==> src/rtl/noc_input_port_if.sv <==
// Input-port bundle: upstream flit push with FULL backpressure, allocator req/grant, status.
// master = the input port itself, slave = the upstream sender and allocator side.
interface noc_input_port_if #(
  parameter int DATA_WIDTH = 32
);
  logic [DATA_WIDTH-1:0] data_in;
  logic                  data_valid_in;
  logic                  full_out;
  logic [DATA_WIDTH-1:0] flit_out;
  logic                  out_req;
  logic [4:0]            out_port;
  logic                  out_grant;
  logic                  route_busy;
  logic                  proto_err;
  logic [7:0]            drop_cnt;

  modport master (
    input  data_in, data_valid_in, out_grant,
    output full_out, flit_out, out_req, out_port, route_busy, proto_err, drop_cnt
  );

  modport slave (
    output data_in, data_valid_in, out_grant,
    input  full_out, flit_out, out_req, out_port, route_busy, proto_err, drop_cnt
  );
endinterface

==> src/rtl/noc_input_port.sv <==
// Router input port: flit FIFO + XY route held per wormhole packet; write-to-out_req latency 1 cycle, no bypass.
// Backpressure: full_out when DEPTH flits held; writes at full without a same-cycle pop are dropped and counted.
module noc_input_port #(
  parameter int DATA_WIDTH = 32,
  parameter int DEPTH      = 4,
  parameter int XW         = 2,
  parameter int YW         = 1,
  parameter int MY_X       = 0,
  parameter int MY_Y       = 0
) (
  input  logic             clk,
  input  logic             rst,
  noc_input_port_if.master port
);
  localparam int AW = $clog2(DEPTH);

  localparam logic [1:0] T_BODY   = 2'b00;
  localparam logic [1:0] T_HEAD   = 2'b01;
  localparam logic [1:0] T_TAIL   = 2'b10;
  localparam logic [1:0] T_SINGLE = 2'b11;

  localparam logic [4:0] P_LOCAL = 5'b00001;
  localparam logic [4:0] P_EAST  = 5'b00010;
  localparam logic [4:0] P_WEST  = 5'b00100;
  localparam logic [4:0] P_NORTH = 5'b01000;
  localparam logic [4:0] P_SOUTH = 5'b10000;

  typedef enum logic {IDLE, ROUTED} state_t;

  logic [DATA_WIDTH-1:0] mem [DEPTH];
  logic [AW-1:0]         wr_ptr, rd_ptr;
  logic [AW:0]           count, count_nxt;
  state_t                state;
  logic [4:0]            route_q;
  logic                  proto_err_q;
  logic [7:0]            drop_q;

  logic [DATA_WIDTH-1:0] head;
  logic [1:0]            head_type;
  logic [XW-1:0]         dst_x;
  logic [YW-1:0]         dst_y;
  logic                  nonempty, full, head_legal, req, pop, discard, adv, wr_en, overflow;
  logic [4:0]            route_comb;

  assign nonempty  = (count != '0);
  assign full      = (count == (AW+1)'(DEPTH));
  assign head      = mem[rd_ptr];
  assign head_type = head[DATA_WIDTH-1 -: 2];
  assign dst_x     = head[DATA_WIDTH-3 -: XW];
  assign dst_y     = head[DATA_WIDTH-3-XW -: YW];

  // Legality depends on where we are in the packet; illegal heads are silently drained.
  assign head_legal = (state == IDLE) ? (head_type == T_HEAD || head_type == T_SINGLE)
                                      : (head_type == T_BODY || head_type == T_TAIL);
  assign req      = nonempty && head_legal;
  assign pop      = req && port.out_grant;
  assign discard  = nonempty && !head_legal;
  assign adv      = pop || discard;
  assign wr_en    = port.data_valid_in && (!full || pop);
  assign overflow = port.data_valid_in && full && !pop;

  always_comb begin
    route_comb = P_LOCAL;
    if (int'(dst_x) > MY_X)      route_comb = P_EAST;
    else if (int'(dst_x) < MY_X) route_comb = P_WEST;
    else if (int'(dst_y) > MY_Y) route_comb = P_SOUTH;
    else if (int'(dst_y) < MY_Y) route_comb = P_NORTH;
  end

  always_comb begin
    count_nxt = count;
    if (wr_en && !adv)      count_nxt = count + (AW+1)'(1);
    else if (!wr_en && adv) count_nxt = count - (AW+1)'(1);
  end

  // Storage carries no reset so it can map onto a plain register file.
  always_ff @(posedge clk) begin
    if (wr_en && !rst) mem[wr_ptr] <= port.data_in;
  end

  always_ff @(posedge clk) begin
    if (rst) begin
      wr_ptr      <= '0;
      rd_ptr      <= '0;
      count       <= '0;
      state       <= IDLE;
      route_q     <= '0;
      proto_err_q <= 1'b0;
      drop_q      <= '0;
    end else begin
      if (wr_en) wr_ptr <= wr_ptr + AW'(1);
      if (adv)   rd_ptr <= rd_ptr + AW'(1);
      count       <= count_nxt;
      proto_err_q <= discard;
      if (overflow && drop_q != 8'hFF) drop_q <= drop_q + 8'd1;
      case (state)
        IDLE: begin
          if (pop && head_type == T_HEAD) begin
            state   <= ROUTED;
            route_q <= route_comb;
          end
        end
        ROUTED: begin
          if (pop && head_type == T_TAIL) begin
            state   <= IDLE;
            route_q <= '0;
          end
        end
        default: state <= IDLE;
      endcase
    end
  end

  assign port.full_out   = full;
  assign port.flit_out   = nonempty ? head : '0;
  assign port.out_req    = req;
  assign port.out_port   = !req ? 5'b00000 : ((state == IDLE) ? route_comb : route_q);
  assign port.route_busy = (state == ROUTED);
  assign port.proto_err  = proto_err_q;
  assign port.drop_cnt   = drop_q;
endmodule
==> src/flat_wrapper.sv <==
// flat-port wrapper written by rule: the top's interface ports become plain ports
module noc_input_port_flat 
#(
  parameter int DATA_WIDTH = 32,
  parameter int DEPTH      = 4,
  parameter int XW         = 2,
  parameter int YW         = 1,
  parameter int MY_X       = 0,
  parameter int MY_Y       = 0
)
  (clk, rst, port_data_in, port_data_valid_in, port_out_grant, port_full_out, port_flit_out, port_out_req, port_out_port, port_route_busy, port_proto_err, port_drop_cnt);
  noc_input_port_if #(.DATA_WIDTH(DATA_WIDTH)) port_i ();
  input  logic clk;
  input  logic rst;
  input wire logic [$bits(port_i.data_in)-1:0] port_data_in;
  input wire logic [$bits(port_i.data_valid_in)-1:0] port_data_valid_in;
  input wire logic [$bits(port_i.out_grant)-1:0] port_out_grant;
  output wire logic [$bits(port_i.full_out)-1:0] port_full_out;
  output wire logic [$bits(port_i.flit_out)-1:0] port_flit_out;
  output wire logic [$bits(port_i.out_req)-1:0] port_out_req;
  output wire logic [$bits(port_i.out_port)-1:0] port_out_port;
  output wire logic [$bits(port_i.route_busy)-1:0] port_route_busy;
  output wire logic [$bits(port_i.proto_err)-1:0] port_proto_err;
  output wire logic [$bits(port_i.drop_cnt)-1:0] port_drop_cnt;
  assign port_i.data_in = port_data_in;
  assign port_i.data_valid_in = port_data_valid_in;
  assign port_i.out_grant = port_out_grant;
  assign port_full_out = port_i.full_out;
  assign port_flit_out = port_i.flit_out;
  assign port_out_req = port_i.out_req;
  assign port_out_port = port_i.out_port;
  assign port_route_busy = port_i.route_busy;
  assign port_proto_err = port_i.proto_err;
  assign port_drop_cnt = port_i.drop_cnt;
  noc_input_port #(.DATA_WIDTH(DATA_WIDTH), .DEPTH(DEPTH), .XW(XW), .YW(YW), .MY_X(MY_X), .MY_Y(MY_Y)) u_core (.clk(clk), .rst(rst), .port(port_i));
endmodule
==> config.mk <==
export PLATFORM = ihp-sg13g2
export DESIGN_NAME = noc_input_port_flat
export DESIGN_NICKNAME = d
export VERILOG_FILES = /design/src/rtl/noc_input_port_if.sv /design/src/rtl/noc_input_port.sv /design/src/flat_wrapper.sv
export SDC_FILE = /design/constraint.sdc
export NUM_CORES = 1
export LEC_CHECK = 0
export BUFFER_PORTS_ARGS = -buffer_cell sg13g2_buf_4
export CORE_MARGIN = 17
export CORE_UTILIZATION = 58
export DETAILED_ROUTE_END_ITERATION = 7
export MAX_ROUTING_LAYER = Metal4
export PLACE_DENSITY = 0.79
export RECOVER_POWER = 25
export SYNTH_ARGS = -nofsm -noshare
export SYNTH_HDL_FRONTEND = slang
export SYNTH_SLANG_ARGS = --single-unit
==> constraint.sdc <==
create_clock -name clk -period 2.1 [get_ports clk]
set_input_delay 0.42 -clock clk [delete_from_list [all_inputs] [get_ports clk]]
set_output_delay 0.42 -clock clk [all_outputs]
set_load 0.1 [all_outputs]
* Word-level counts from Yosys, hierarchy flattened
Memory sizes are Yosys's and may differ from the RTL's. A register that Yosys moved wholly into a read port is not among the register bits. Index checks and enable logic that the tools add are counted.
Cells by class: equality and inequality tests 7, $add $sub $neg 5, magnitude comparators 2, bitwise logic cells 1, reductions and logical operators 26, multiplexer cells 18
Operators with widths (number):
- 2-to-1 mux 32 bit | 1
- 2-to-1 mux 5 bit | 6
- logical AND 1 bit | 12
- one-hot mux 5 bit (2 select lines) | 1
- adder 8 x 1 -> 8 bit (second input constant) | 1
- inequality test 8 bit (second input constant) | 1
- logical NOT 1 bit | 6
- 2-to-1 mux 3 bit | 2
- 2-to-1 mux 1 bit | 5
- adder 2 x 1 -> 2 bit (second input constant) | 2
- == test 2 bit (second input constant) | 2
- logical OR 1 bit | 4
- 2-to-1 mux 2 bit | 2
- inequality test 2 bit (second input constant) | 2
- adder 3 x 1 -> 3 bit (second input constant) | 1
- == test 3 bit (second input constant) | 1
- nonzero test 3 bit | 1
- subtractor 3 x 1 -> 3 bit (second input constant) | 1
- == test 2 x 1 -> 1 bit (second input constant) | 1
- > comparator 2 x 1 -> 1 bit (second input constant) | 1
- logical NOT 2 bit | 1
- one-hot mux 1 bit (2 select lines) | 1
- AND reduction 2 bit | 1
- nonzero test 2 bit | 1
- 2 further kinds | 2
Word-level totals: word-level logic and storage cells 67, memories kept 1, register bits 22, memory bits (writable) 128, input port bits 36
Memories:
- u_core.mem | words 4, width 32, read ports 1, clocked after memory_dff 1, wr ports 1, RTL line noc_input_port.sv:30 | logic [DATA_WIDTH-1:0] mem [DEPTH];

* Depth between registers and ports, before layout
Gate-level depths: netlist of the first run.
depth after elaboration 11, gate-level depth with buffers 10, depth with buffers taken out 5

* Worst setup path after synthesis of the first run
No wires, ideal clock.
kind register to output, start point register u_core.state (netlist: u_core.port.route_busy), end point output port_out_port[1], data arrival time 2129 ps, cell stages (with the launch flop) 6, data required time 1680 ps, buffers on the path 1, slack -449 ps, cell sequence dfrbpq_1 > buf_1 > inv_1 > xnor2_1 > nand2_1 > nor3_1
Between the ends: longest elaborated chain between the ends 3
RTL lines:
- start: declaration | RTL line noc_input_port.sv:33 | state_t state;
- start signal: assignment | RTL line noc_input_port.sv:86 | state <= IDLE;
- start signal: assignment | RTL line noc_input_port.sv:99 | state <= ROUTED;
- start signal: assignment | RTL line noc_input_port.sv:105 | state <= IDLE;
- 2-to-1 mux 1 bit | RTL line noc_input_port.sv:53 | assign head_legal = (state == IDLE) ? (head_type == T_HEAD || head_type == T_SINGLE)
- logical AND 1 bit | RTL line noc_input_port.sv:55 | assign req = nonempty && head_legal;
- 2-to-1 mux 5 bit * | RTL line noc_input_port.sv:117 | assign port.out_port = !req ? 5'b00000 : ((state == IDLE) ? route_comb : route_q);
- end: declaration | RTL line flat_wrapper.sv:21 | output wire logic [$bits(port_i.out_port)-1:0] port_out_port;
Every way passes the cells marked *; elsewhere a longest branch is shown, timed or not.

==> results by group, run 1 <==
Status
  • Outcome: finished with violations
  • Failing checks: fanout limit

Placement
  • DP Area: 15000 sq um
  • Worst slack at placement: 0.157 ns
  • Final HPWL DP: 15900 um
  • Port Buffers: 82
  • GPL Wtd Cong: 0.603

Worst setup path
  • Register-to-Register Setup Slack: 0.19 ns
  • CP Capture Type: output port
  • Crit path DAT: 1.58 ns
  • CP Max Fanout: 8
  • Worst EP required: 1.68 ns
  • R2R cell count: 9
  • Critical path cell sequence: mux4_1 > buf_2 > xnor2_1 > nand2_2 > nor3_2 > buf_8
  • CP max stage cell: mux4_1
  • Crit path largest cell delay: 0.27 ns
  • Startpoint Class: flip-flop
  • CP top delay family: simple AND/OR/NAND/NOR gates
  • FF-to-FF End: u_core.mem[0][12]
  • Crit path buf inv count: 2
  • Critical path type: reg2out

Logic synthesis
  • #FFs+latches synth: 150
  • Post-synthesis compound-gate area fraction: 2.82%
  • Simple-gate portion of the synthesized area: 7.20%
  • Post-synthesis mux area share: 27.6%
  • Area leader, netlist: dfrbpq_1
  • Post-synthesis xor/xnor area fraction: 0.561%
  • Count leader, synth: dfrbpq_1
  • Yosys top cell area share: 56.8%
  • Mapped cell area: 12900 sq um
  • Synth top area cells: dfrbpq_1, mux2_1, mux4_1
  • Yosys warns: 1
  • Avg Synthesized Cell Area: 25.3 sq um
  • Sequential area share after synthesis: 56.8%
  • Most used DFF post-synth: dfrbpq_1
  • Distinct cells, synth: 32
  • Commonest cells in the netlist: dfrbpq_1, mux2_1, and2_1
  • Post-Syn Instances: 512
  • Largest family of logic cells by synthesized area: multiplexers

Floorplanning
  • Starting Density: 59.0%
  • N_taps: 0
  • Die Area: 33600 sq um
  • Die height: 183 um
  • Cell row count: 39
  • Die W: 183 um
  • Core ar.: 21900 sq um
  • IO Pins: 85

Drt
  • DRT antenna net count: 0
  • Routed len/inst: 27.2 um
  • Post-Route WL: 22000 um
  • DRT Metal2 WL: 12300 um
  • Drc violations: 0
  • Routed Metal4 length: 313 um
  • Metal3 routed WL: 9460 um
  • Total iterations of the first detailed-routing run: 4
  • Total number of vias: 4505
  • Vias per inst: 5.57
  • Initial drt markers: 187

Job
  • MaxCap Viol Count: 0

Timing
  • Tightest Pin Transition: 0.515 ns
  • Clock Skew: 0.0104 ns
  • Final WS setup: 0.104 ns
  • Setup violations, final: 0
  • Fmax: 0.501 GHz
  • Part of the cycle the worst path needs: 95.1%
  • Slew HR: 79.5%
  • Final Hold Fails: 0
  • Max-slew violation count: 0
  • Final Critical Period: 2.00 ns
  • Hold slack final: 0.254 ns
  • Max-fanout violation count: 1
  • Setup TNS: 0 ns

Min path
  • Worst Min Path Start: port_data_in[27]
  • Hold path endpoint: u_core.mem[0][27]
  • Hold Path Cell Cnt: 2
  • HP Class: in2reg

Finish
  • Area grow syn2layout: 28.5%
  • N_diodes: 0
  • Share of post-route cells with drive strength above 1: 17.7%
  • Nets@finish: 837
  • Final std cell area, no fill: 16600 sq um

GRT
  • GRT Total Usage: 12.5%
  • Vias in the first global route: 4986
  • Largest net degree at the start of global routing: 17
  • First-pass GRT wire length: 34300 um
  • Antenna violations before repair: 0
  • Global route overflow: 0

Clock tree
  • TritonCTS buffer count: 49
  • Sink Count: 150
  • Htree depth: 5
  • Max clock buf depth: 3
  • Clock Pin Slew Worst Setup and Hold Paths: 0.03 ns
  • CTS tree: built
  • Hold Buf Count CTS: 0
  • CTS Root Cell: buf_8
  • Worst skew pair latency: 0.37 ns

Power and ir drop
  • Switching Share: 25.8%
  • Leakage Power: 473 nW
  • Comb pwr share: 27.5%
  • Sequential share of power: 46.0%
  • Int Pwr: 0.00915 W
  • Pwr Density: 741 nW/um^2
  • Psw: 0.00318 W
  • Total power: 0.0123 W
  • Peak VDD IR: 4.50 mV
  • Clock Power Share: 26.5%
## logic make-up after synthesis
logic type             count (synthesis)
AND/OR/NAND/NOR                      104
other                                  2
AO/OA/AOI/OAI                         35
XOR/XNOR                               5
multiplexers                         162
buffers and inverters                 54
flip-flops                           150
## layout by cell type, fill, tap and decap left out, types with 3 or more instances in the layout
cell type	netlist	routed
a21o_1	6	6
a21oi_1	11	11
a221oi_1	4	4
and2_1	37	37
and3_1	3	3
buf_1	17	41
buf_16	3	16
buf_2	8	11
buf_4	10	71
buf_8	4	40
dfrbpq_1	150	150
inv_1	12	22
mux2_1	130	130
mux4_1	32	32
nand2_1	9	8
nand3_1	12	12
nor2_1	19	18
nor2b_1	4	4
nor3_1	8	6
o21ai_1	12	12
tiehi	1	150
xnor2_1	5	5
## registers in the layout, indices dropped and copies added (netlist names), named ones only
register / flops
u_core.wr_ptr: 2
u_core.port.route_busy: 1
u_core.port.proto_err: 1
u_core.port.drop_cnt: 8
u_core.mem: 128
u_core.route_q: 3
u_core.count: 3
u_core.rd_ptr: 2
## through the flow
stage	util, %	instances
after floorplan	-	662
after global placement	68.6	746
after detailed placement	68.6	746
after CTS	75.9	805
after global routing	75.8	809
final	75.8	809
## routing by layer
layer | share of wire, % | GRT usage (%)
Metal5 | 0 | -
Metal4 | 1.4 | 0
Metal3 | 43 | 14.1
Metal2 | 56 | 23.0
## how the worst max path moves through the flow
stage	cells past startpoint	to
floorplan	5	port_out_port[0]
global placement	6	u_core.mem[0][24]
detailed placement	6	u_core.mem[0][20]
CTS	6	port_out_port[1]
global route	6	port_out_port[1]
finish	6	port_out_port[1]
## layout make-up
class                           instances  area, sq um
Sequential cell                       150         7350
Fill cell                             849         5300
Multi-Input combinational cell        306         4970
Timing Repair Buffer                  130         1590
Clock buffer                           49         1500
Tie cell                              152         1100
Inverter                               12         65.3
Clock inverter                         10         54.4
## what timing repair did
item / CTS / global route
setup buffers: 0 / 4
endpoints found under the setup margin: 23 / 48
gates resized for setup: 11 / 8
pin swaps: 0 / 3
## power by group through the flow
| stage | Sequential [W] | Combinational [W] | Clock, W |
|---|---|---|---|
| after floorplan | 0.00557 | 0.00265 | 0 |
| after global placement | 0.00565 | 0.00327 | 0 |
| after detailed placement | 0.00570 | 0.00332 | 0 |
| after CTS | 0.00567 | 0.00338 | 0.00330 |
| after global routing | 0.00575 | 0.00358 | 0.00344 |
| final | 0.00567 | 0.00339 | 0.00327 |
Power figures use the tool's default switching activity.
==> run 2, diff against run 1 <==
--- a/config.mk
+++ b/config.mk
@@ -7,10 +7,11 @@
 export LEC_CHECK = 0
 export BUFFER_PORTS_ARGS = -buffer_cell sg13g2_buf_4
 export CORE_MARGIN = 17
-export CORE_UTILIZATION = 58
+export CORE_UTILIZATION = 35
+export CTS_CLUSTER_DIAMETER = 80
 export DETAILED_ROUTE_END_ITERATION = 7
 export MAX_ROUTING_LAYER = Metal4
-export PLACE_DENSITY = 0.79
+export PLACE_DENSITY = 0.5
 export RECOVER_POWER = 25
 export SYNTH_ARGS = -nofsm -noshare
 export SYNTH_HDL_FRONTEND = slang
==> run 2 against run 1 <==
The run still ends with fanout limit unresolved. Clock skew fell by 0.0049 ns. Sequential cell count unchanged. Critical endpoint is now port_out_port[4]. Critical path depth stayed put. Fmax is 2.2% higher. Power decreased by 0.48%. Global-route usage down 3.9 points. Critical path type unchanged. Worst setup slack improved by 0.042 ns.
==> results by group, run 2 (synthesized netlist as in run 1, its figures left out) <==
Status
  • Outcome: finished with violations
  • Failing checks: fanout limit

Clock tree
  • TritonCTS buffer count: 49
  • Clock Pin Slew Worst Setup and Hold Paths: 0.03 ns
  • CTS Root Cell: buf_8
  • Setup Fix Bufs, Post-CTS: 0
  • Hold Buf Count CTS: 0
  • Htree depth: 5
  • Worst skew pair latency: 0.37 ns
  • Max clock buf depth: 3
  • Sink Count: 150
  • CTS tree: built

Worst setup path
  • Crit path DAT: 1.53 ns
  • Worst EP required: 1.68 ns
  • Crit path largest cell delay: 0.26 ns
  • CP dominant cell by count: buf_8
  • Critical path cell sequence: buf_8 > mux4_1 > nor3_2 > a22oi_1 > nor2_1 > buf_8
  • Startpoint Class: flip-flop
  • CP max stage cell: mux4_1
  • CP top delay family: simple AND/OR/NAND/NOR gates
  • Crit path buf inv count: 2
  • Critical path type: reg2out
  • CP Max Fanout: 5
  • CP Capture Type: output port

Timing
  • Final Critical Period: 1.95 ns
  • Fmax: 0.512 GHz
  • RSZ-0062 raised after global routing: no
  • Final Hold Fails: 0
  • Max-fanout violation count: 1
  • Clock Skew: 0.00553 ns
  • Final WS setup: 0.146 ns
  • Part of the cycle the worst path needs: 93.1%
  • Slew HR: 78.9%
  • Setup violations, final: 0
  • Max-slew violation count: 0
  • Hold slack final: 0.197 ns
  • Tightest Pin Transition: 0.528 ns

Drt
  • Routed Metal4 length: 134 um
  • Vias per inst: 5.60
  • DRT antenna net count: 0
  • Top Metal Used: Metal4
  • Drc violations: 0
  • Metal3 routed WL: 11300 um
  • Total iterations of the first detailed-routing run: 4
  • Initial drt markers: 179
  • DRT Metal2 WL: 11900 um
  • Routed len/inst: 28.9 um
  • Total number of vias: 4519
  • Post-Route WL: 23300 um

Finish
  • Multi-input logic area: 4970 sq um
  • Largest register FFs: 128
  • Post-layout util: 45.6%
  • N_diodes: 0
  • Most frequent cells in the layout: tiehi, dfrbpq_1, mux2_1
  • Share of post-route cells with drive strength above 1: 17.3%
  • Nets@finish: 835
  • Fillers: 2094
  • Commonest non-fill, non-tap cell in the layout: tiehi
  • Area grow syn2layout: 27.8%
  • Largest register by flop count: u_core.mem
  • Sequential standard cell area: 7350 sq um
  • Final std cell area, no fill: 16600 sq um

GRT
  • Largest net degree at the start of global routing: 17
  • Antenna violations before repair: 0
  • GRT Total Usage: 8.67%
  • First-pass GRT wire length: 36600 um
  • Global route overflow: 0
  • Vias in the first global route: 5209

Floorplanning
  • Cell row count: 50
  • N_taps: 0
  • Die W: 226 um
  • Core ar.: 36300 sq um
  • Starting Density: 35.7%
  • Die height: 226 um
  • IO Pins: 85
  • Die Area: 51200 sq um

Job
  • MaxCap Viol Count: 0

Power and ir drop
  • Comb pwr share: 27.2%
  • Psw: 0.00315 W
  • Int Pwr: 0.00912 W
  • Leakage Power: 1350 nW
  • Sequential share of power: 46.1%
  • Clock Power Share: 26.7%
  • Switching Share: 25.7%
  • Pwr Density: 741 nW/um^2
  • Total power: 0.0123 W
  • Peak VDD IR: 8.74 mV

Placement
  • Port Buffers: 82
  • GPL Wtd Cong: 0.618
  • DP Area: 15000 sq um
  • Final HPWL DP: 17200 um
  • Worst slack at placement: 0.178 ns

Min path
  • HP Class: in2reg
## run 2: layer usage
metal	up-vias	GRT usage, %
Metal5	-	-
Metal2	2069	14.4
Metal4	0	0
Metal1	2420	-
Metal3	30	11.0
## run 2: power by group through the flow
| stage | Sequential (W) | Clock [W] | Combinational (W) |
|---|---|---|---|
| 6_report | 0.00565 | 0.00328 | 0.00334 |
| 5_1_grt | 0.00575 | 0.00348 | 0.00356 |
| 4_1_cts | 0.00567 | 0.00333 | 0.00340 |
| 3_5_place_dp | 0.00570 | 0 | 0.00335 |
| 3_3_place_gp | 0.00567 | 0 | 0.00333 |
| 2_1_floorplan | 0.00557 | 0 | 0.00265 |
## run 2: final cells by class
cell class	count	share of cell area [%]
inverters	12	0.395
multi-input cells	306	30.0
repair buffers	128	9.10
tie cells	152	6.66
clock buffers	49	9.09
flip-flops and latches	150	44.4
clock inverters	10	0.329
## run 2: final timing paths
path                     start                     end  slack [ns]  cells past startpoint
min                        rst  u_core.port.route_busy        0.20                      2
max                  flip-flop        port_out_port[4]        0.15                      6
max reg2reg          flip-flop       u_core.mem[2][15]        0.19                      7
min reg2reg  u_core.route_q[4]       u_core.route_q[4]        0.31                      2
## run 2: repair_timing
item,in CTS,in global routing
pin swaps,0,1
endpoints found under the hold margin,0,0
endpoints found under the setup margin,19,35
resized for setup,7,11
## run 2: per-stage QoR
step | setup TNS, ns | cells
floorplan | -0.320 | 662
global placement | 0 | 748
detailed placement | 0 | 748
CTS | -0.297 | 807
global route | 0 | 807
finish | 0 | 807
## run 2: worst register-to-register path, stage by stage (launching register included)
cell,delay (ns)
dfrbpq_2,0.23
mux4_1,0.26
xnor2_1,0.16
o21ai_1,0.34
and3_1,0.24
buf_1,0.18
buf_2,0.19
mux2_1,0.18
==> run 3, diff against run 2 <==
--- a/config.mk
+++ b/config.mk
@@ -6,13 +6,14 @@
 export NUM_CORES = 1
 export LEC_CHECK = 0
 export BUFFER_PORTS_ARGS = -buffer_cell sg13g2_buf_4
-export CORE_MARGIN = 17
+export CAP_MARGIN = 20
+export CORE_MARGIN = 24
 export CORE_UTILIZATION = 35
 export CTS_CLUSTER_DIAMETER = 80
 export DETAILED_ROUTE_END_ITERATION = 7
 export MAX_ROUTING_LAYER = Metal4
 export PLACE_DENSITY = 0.5
-export RECOVER_POWER = 25
+export RECOVER_POWER = 100
 export SYNTH_ARGS = -nofsm -noshare
 export SYNTH_HDL_FRONTEND = slang
 export SYNTH_SLANG_ARGS = --single-unit
==> run 3 against run 2 <==
The flow still finishes with violations (fanout limit). Non-clock buffer count unchanged. First-iteration DRC count is 3.4% higher. Clock skew up 0.0014 ns. Utilization decreased by 0.27 points. Fmax fell by 1.4%. Sequential share of layout area rose by 0.25 points. Combinational power is essentially flat. Cell area is 0.60% lower. Via count grew 0.33%. Clock power about the same. Die area grew 13%. Cell count is the same. Critical path type unchanged. Critical endpoint unchanged. Largest cell class unchanged.
==> results by group, run 3 (synthesized netlist as in run 1, its figures left out) <==
GRT
  • Global route overflow: 0
  • Largest net degree at the start of global routing: 17
  • Vias in the first global route: 5184
  • GRT Total Usage: 7.79%
  • Antenna violations before repair: 0
  • First-pass GRT wire length: 36900 um

Worst setup path
  • CP Max Fanout: 8
  • CP dominant cell by count: buf_4
  • CP Capture Type: output port
  • CP max stage cell: mux4_1
  • CP top delay family: buffers and inverters
  • Startpoint Class: flip-flop
  • Worst EP required: 1.68 ns
  • Crit path largest cell delay: 0.28 ns
  • Critical path type: reg2out
  • Crit path DAT: 1.56 ns
  • Critical path cell sequence: buf_4 > mux4_1 > nor3_2 > a22oi_1 > nor2_1 > buf_4
  • Crit path buf inv count: 2

Drt
  • Post-Route WL: 24000 um
  • Top Metal Used: Metal4
  • Total iterations of the first detailed-routing run: 4
  • Initial drt markers: 185
  • Routed len/inst: 29.7 um
  • Vias per inst: 5.62
  • Drc violations: 0
  • Total number of vias: 4534
  • DRT Metal2 WL: 11900 um
  • DRT antenna net count: 0
  • Metal3 routed WL: 11900 um
  • Routed Metal4 length: 146 um

Status
  • Failing checks: fanout limit
  • Outcome: finished with violations

Finish
  • Area grow syn2layout: 27.1%
  • Post-layout util: 45.3%
  • Largest register by flop count: u_core.mem
  • Sequential standard cell area: 7350 sq um
  • Fillers: 2108
  • Multi-input logic area: 4970 sq um
  • Nets@finish: 835
  • Largest register FFs: 128
  • Share of post-route cells with drive strength above 1: 17.0%
  • Final std cell area, no fill: 16500 sq um
  • Most frequent cells in the layout: dfrbpq_1, tiehi, mux2_1
  • N_diodes: 0

Clock tree
  • Clock Pin Slew Worst Setup and Hold Paths: 0.02 ns
  • Worst skew pair latency: 0.37 ns
  • Sink Count: 150
  • Setup Fix Bufs, Post-CTS: 0
  • CTS tree: built
  • Htree depth: 5
  • Max clock buf depth: 3
  • CTS Root Cell: buf_8
  • TritonCTS buffer count: 49
  • PostCTS Resize Cnt: 7
  • Hold Buf Count CTS: 0

Timing
  • Part of the cycle the worst path needs: 94.4%
  • RSZ-0062 raised after global routing: yes
  • Final Hold Fails: 0
  • Setup violations, final: 0
  • Tightest Pin Transition: 0.516 ns
  • Final Critical Period: 1.98 ns
  • Clock Skew: 0.00696 ns
  • Fmax: 0.505 GHz
  • Slew HR: 79.4%
  • Max-fanout violation count: 1
  • Max-slew violation count: 0

Floorplanning
  • Die height: 240 um
  • Die W: 240 um
  • Core ar.: 36300 sq um
  • IO Pins: 85
  • Starting Density: 35.7%
  • N_taps: 0
  • Cell row count: 50
  • Die Area: 57800 sq um

Placement
  • Final HPWL DP: 17900 um
  • DP Area: 15100 sq um
  • GPL Wtd Cong: 0.632
  • Port Buffers: 82

Power and ir drop
  • Peak VDD IR: 11.7 mV
  • Pwr Density: 744 nW/um^2
  • Leakage Power: 1350 nW

Job
  • MaxCap Viol Count: 0

Min path
  • HP Class: in2reg
run 3: worst paths after layout:
kind                                         from                 to  slack [ns]  depth (start not counted)
worst max-delay path                    flip-flop   port_out_port[4]        0.12                          6
worst min-delay path                          rst   u_core.wr_ptr[0]        0.20                          2
worst max register to register          flip-flop  u_core.mem[2][18]        0.21                          6
worst min register to register  u_core.route_q[0]  u_core.route_q[0]        0.30                          2
run 3: metal layers:
metal / vias to the layer above / global-route usage (%)
Metal1: 2429 / -
Metal2: 2078 / 12.5
Metal3: 27 / 10.1
Metal4: 0 / 0.0450
Metal5: - / -
run 3: through the flow:
stage,TNS (ns),setup slack (ns),total power (W),instances,hold slack (ns)
after floorplan,-0.320,-0.144,0.00822,662,0.273
after global placement,0,0.239,0.00905,748,0.290
after detailed placement,0,0.181,0.00910,748,0.290
after CTS,0,0.0141,0.0124,807,0.180
after global routing,-0.0438,-0.0135,0.0127,807,0.177
final,0,0.119,0.0122,807,0.199
run 3: area by class of cell:
class / count / area share [%]
timing repair buffer: 128 / 8.56
clock inverter: 10 / 0.331
multi-input combinational: 306 / 30.2
clock buffer: 49 / 9.14
inverter: 12 / 0.397
tie: 152 / 6.70
sequential: 150 / 44.7
run 3: power breakdown:
part           switching (W)  internal (W)
clock                0.00101       0.00227
sequential          0.000348       0.00529
combinational        0.00181       0.00151
total                0.00317       0.00907
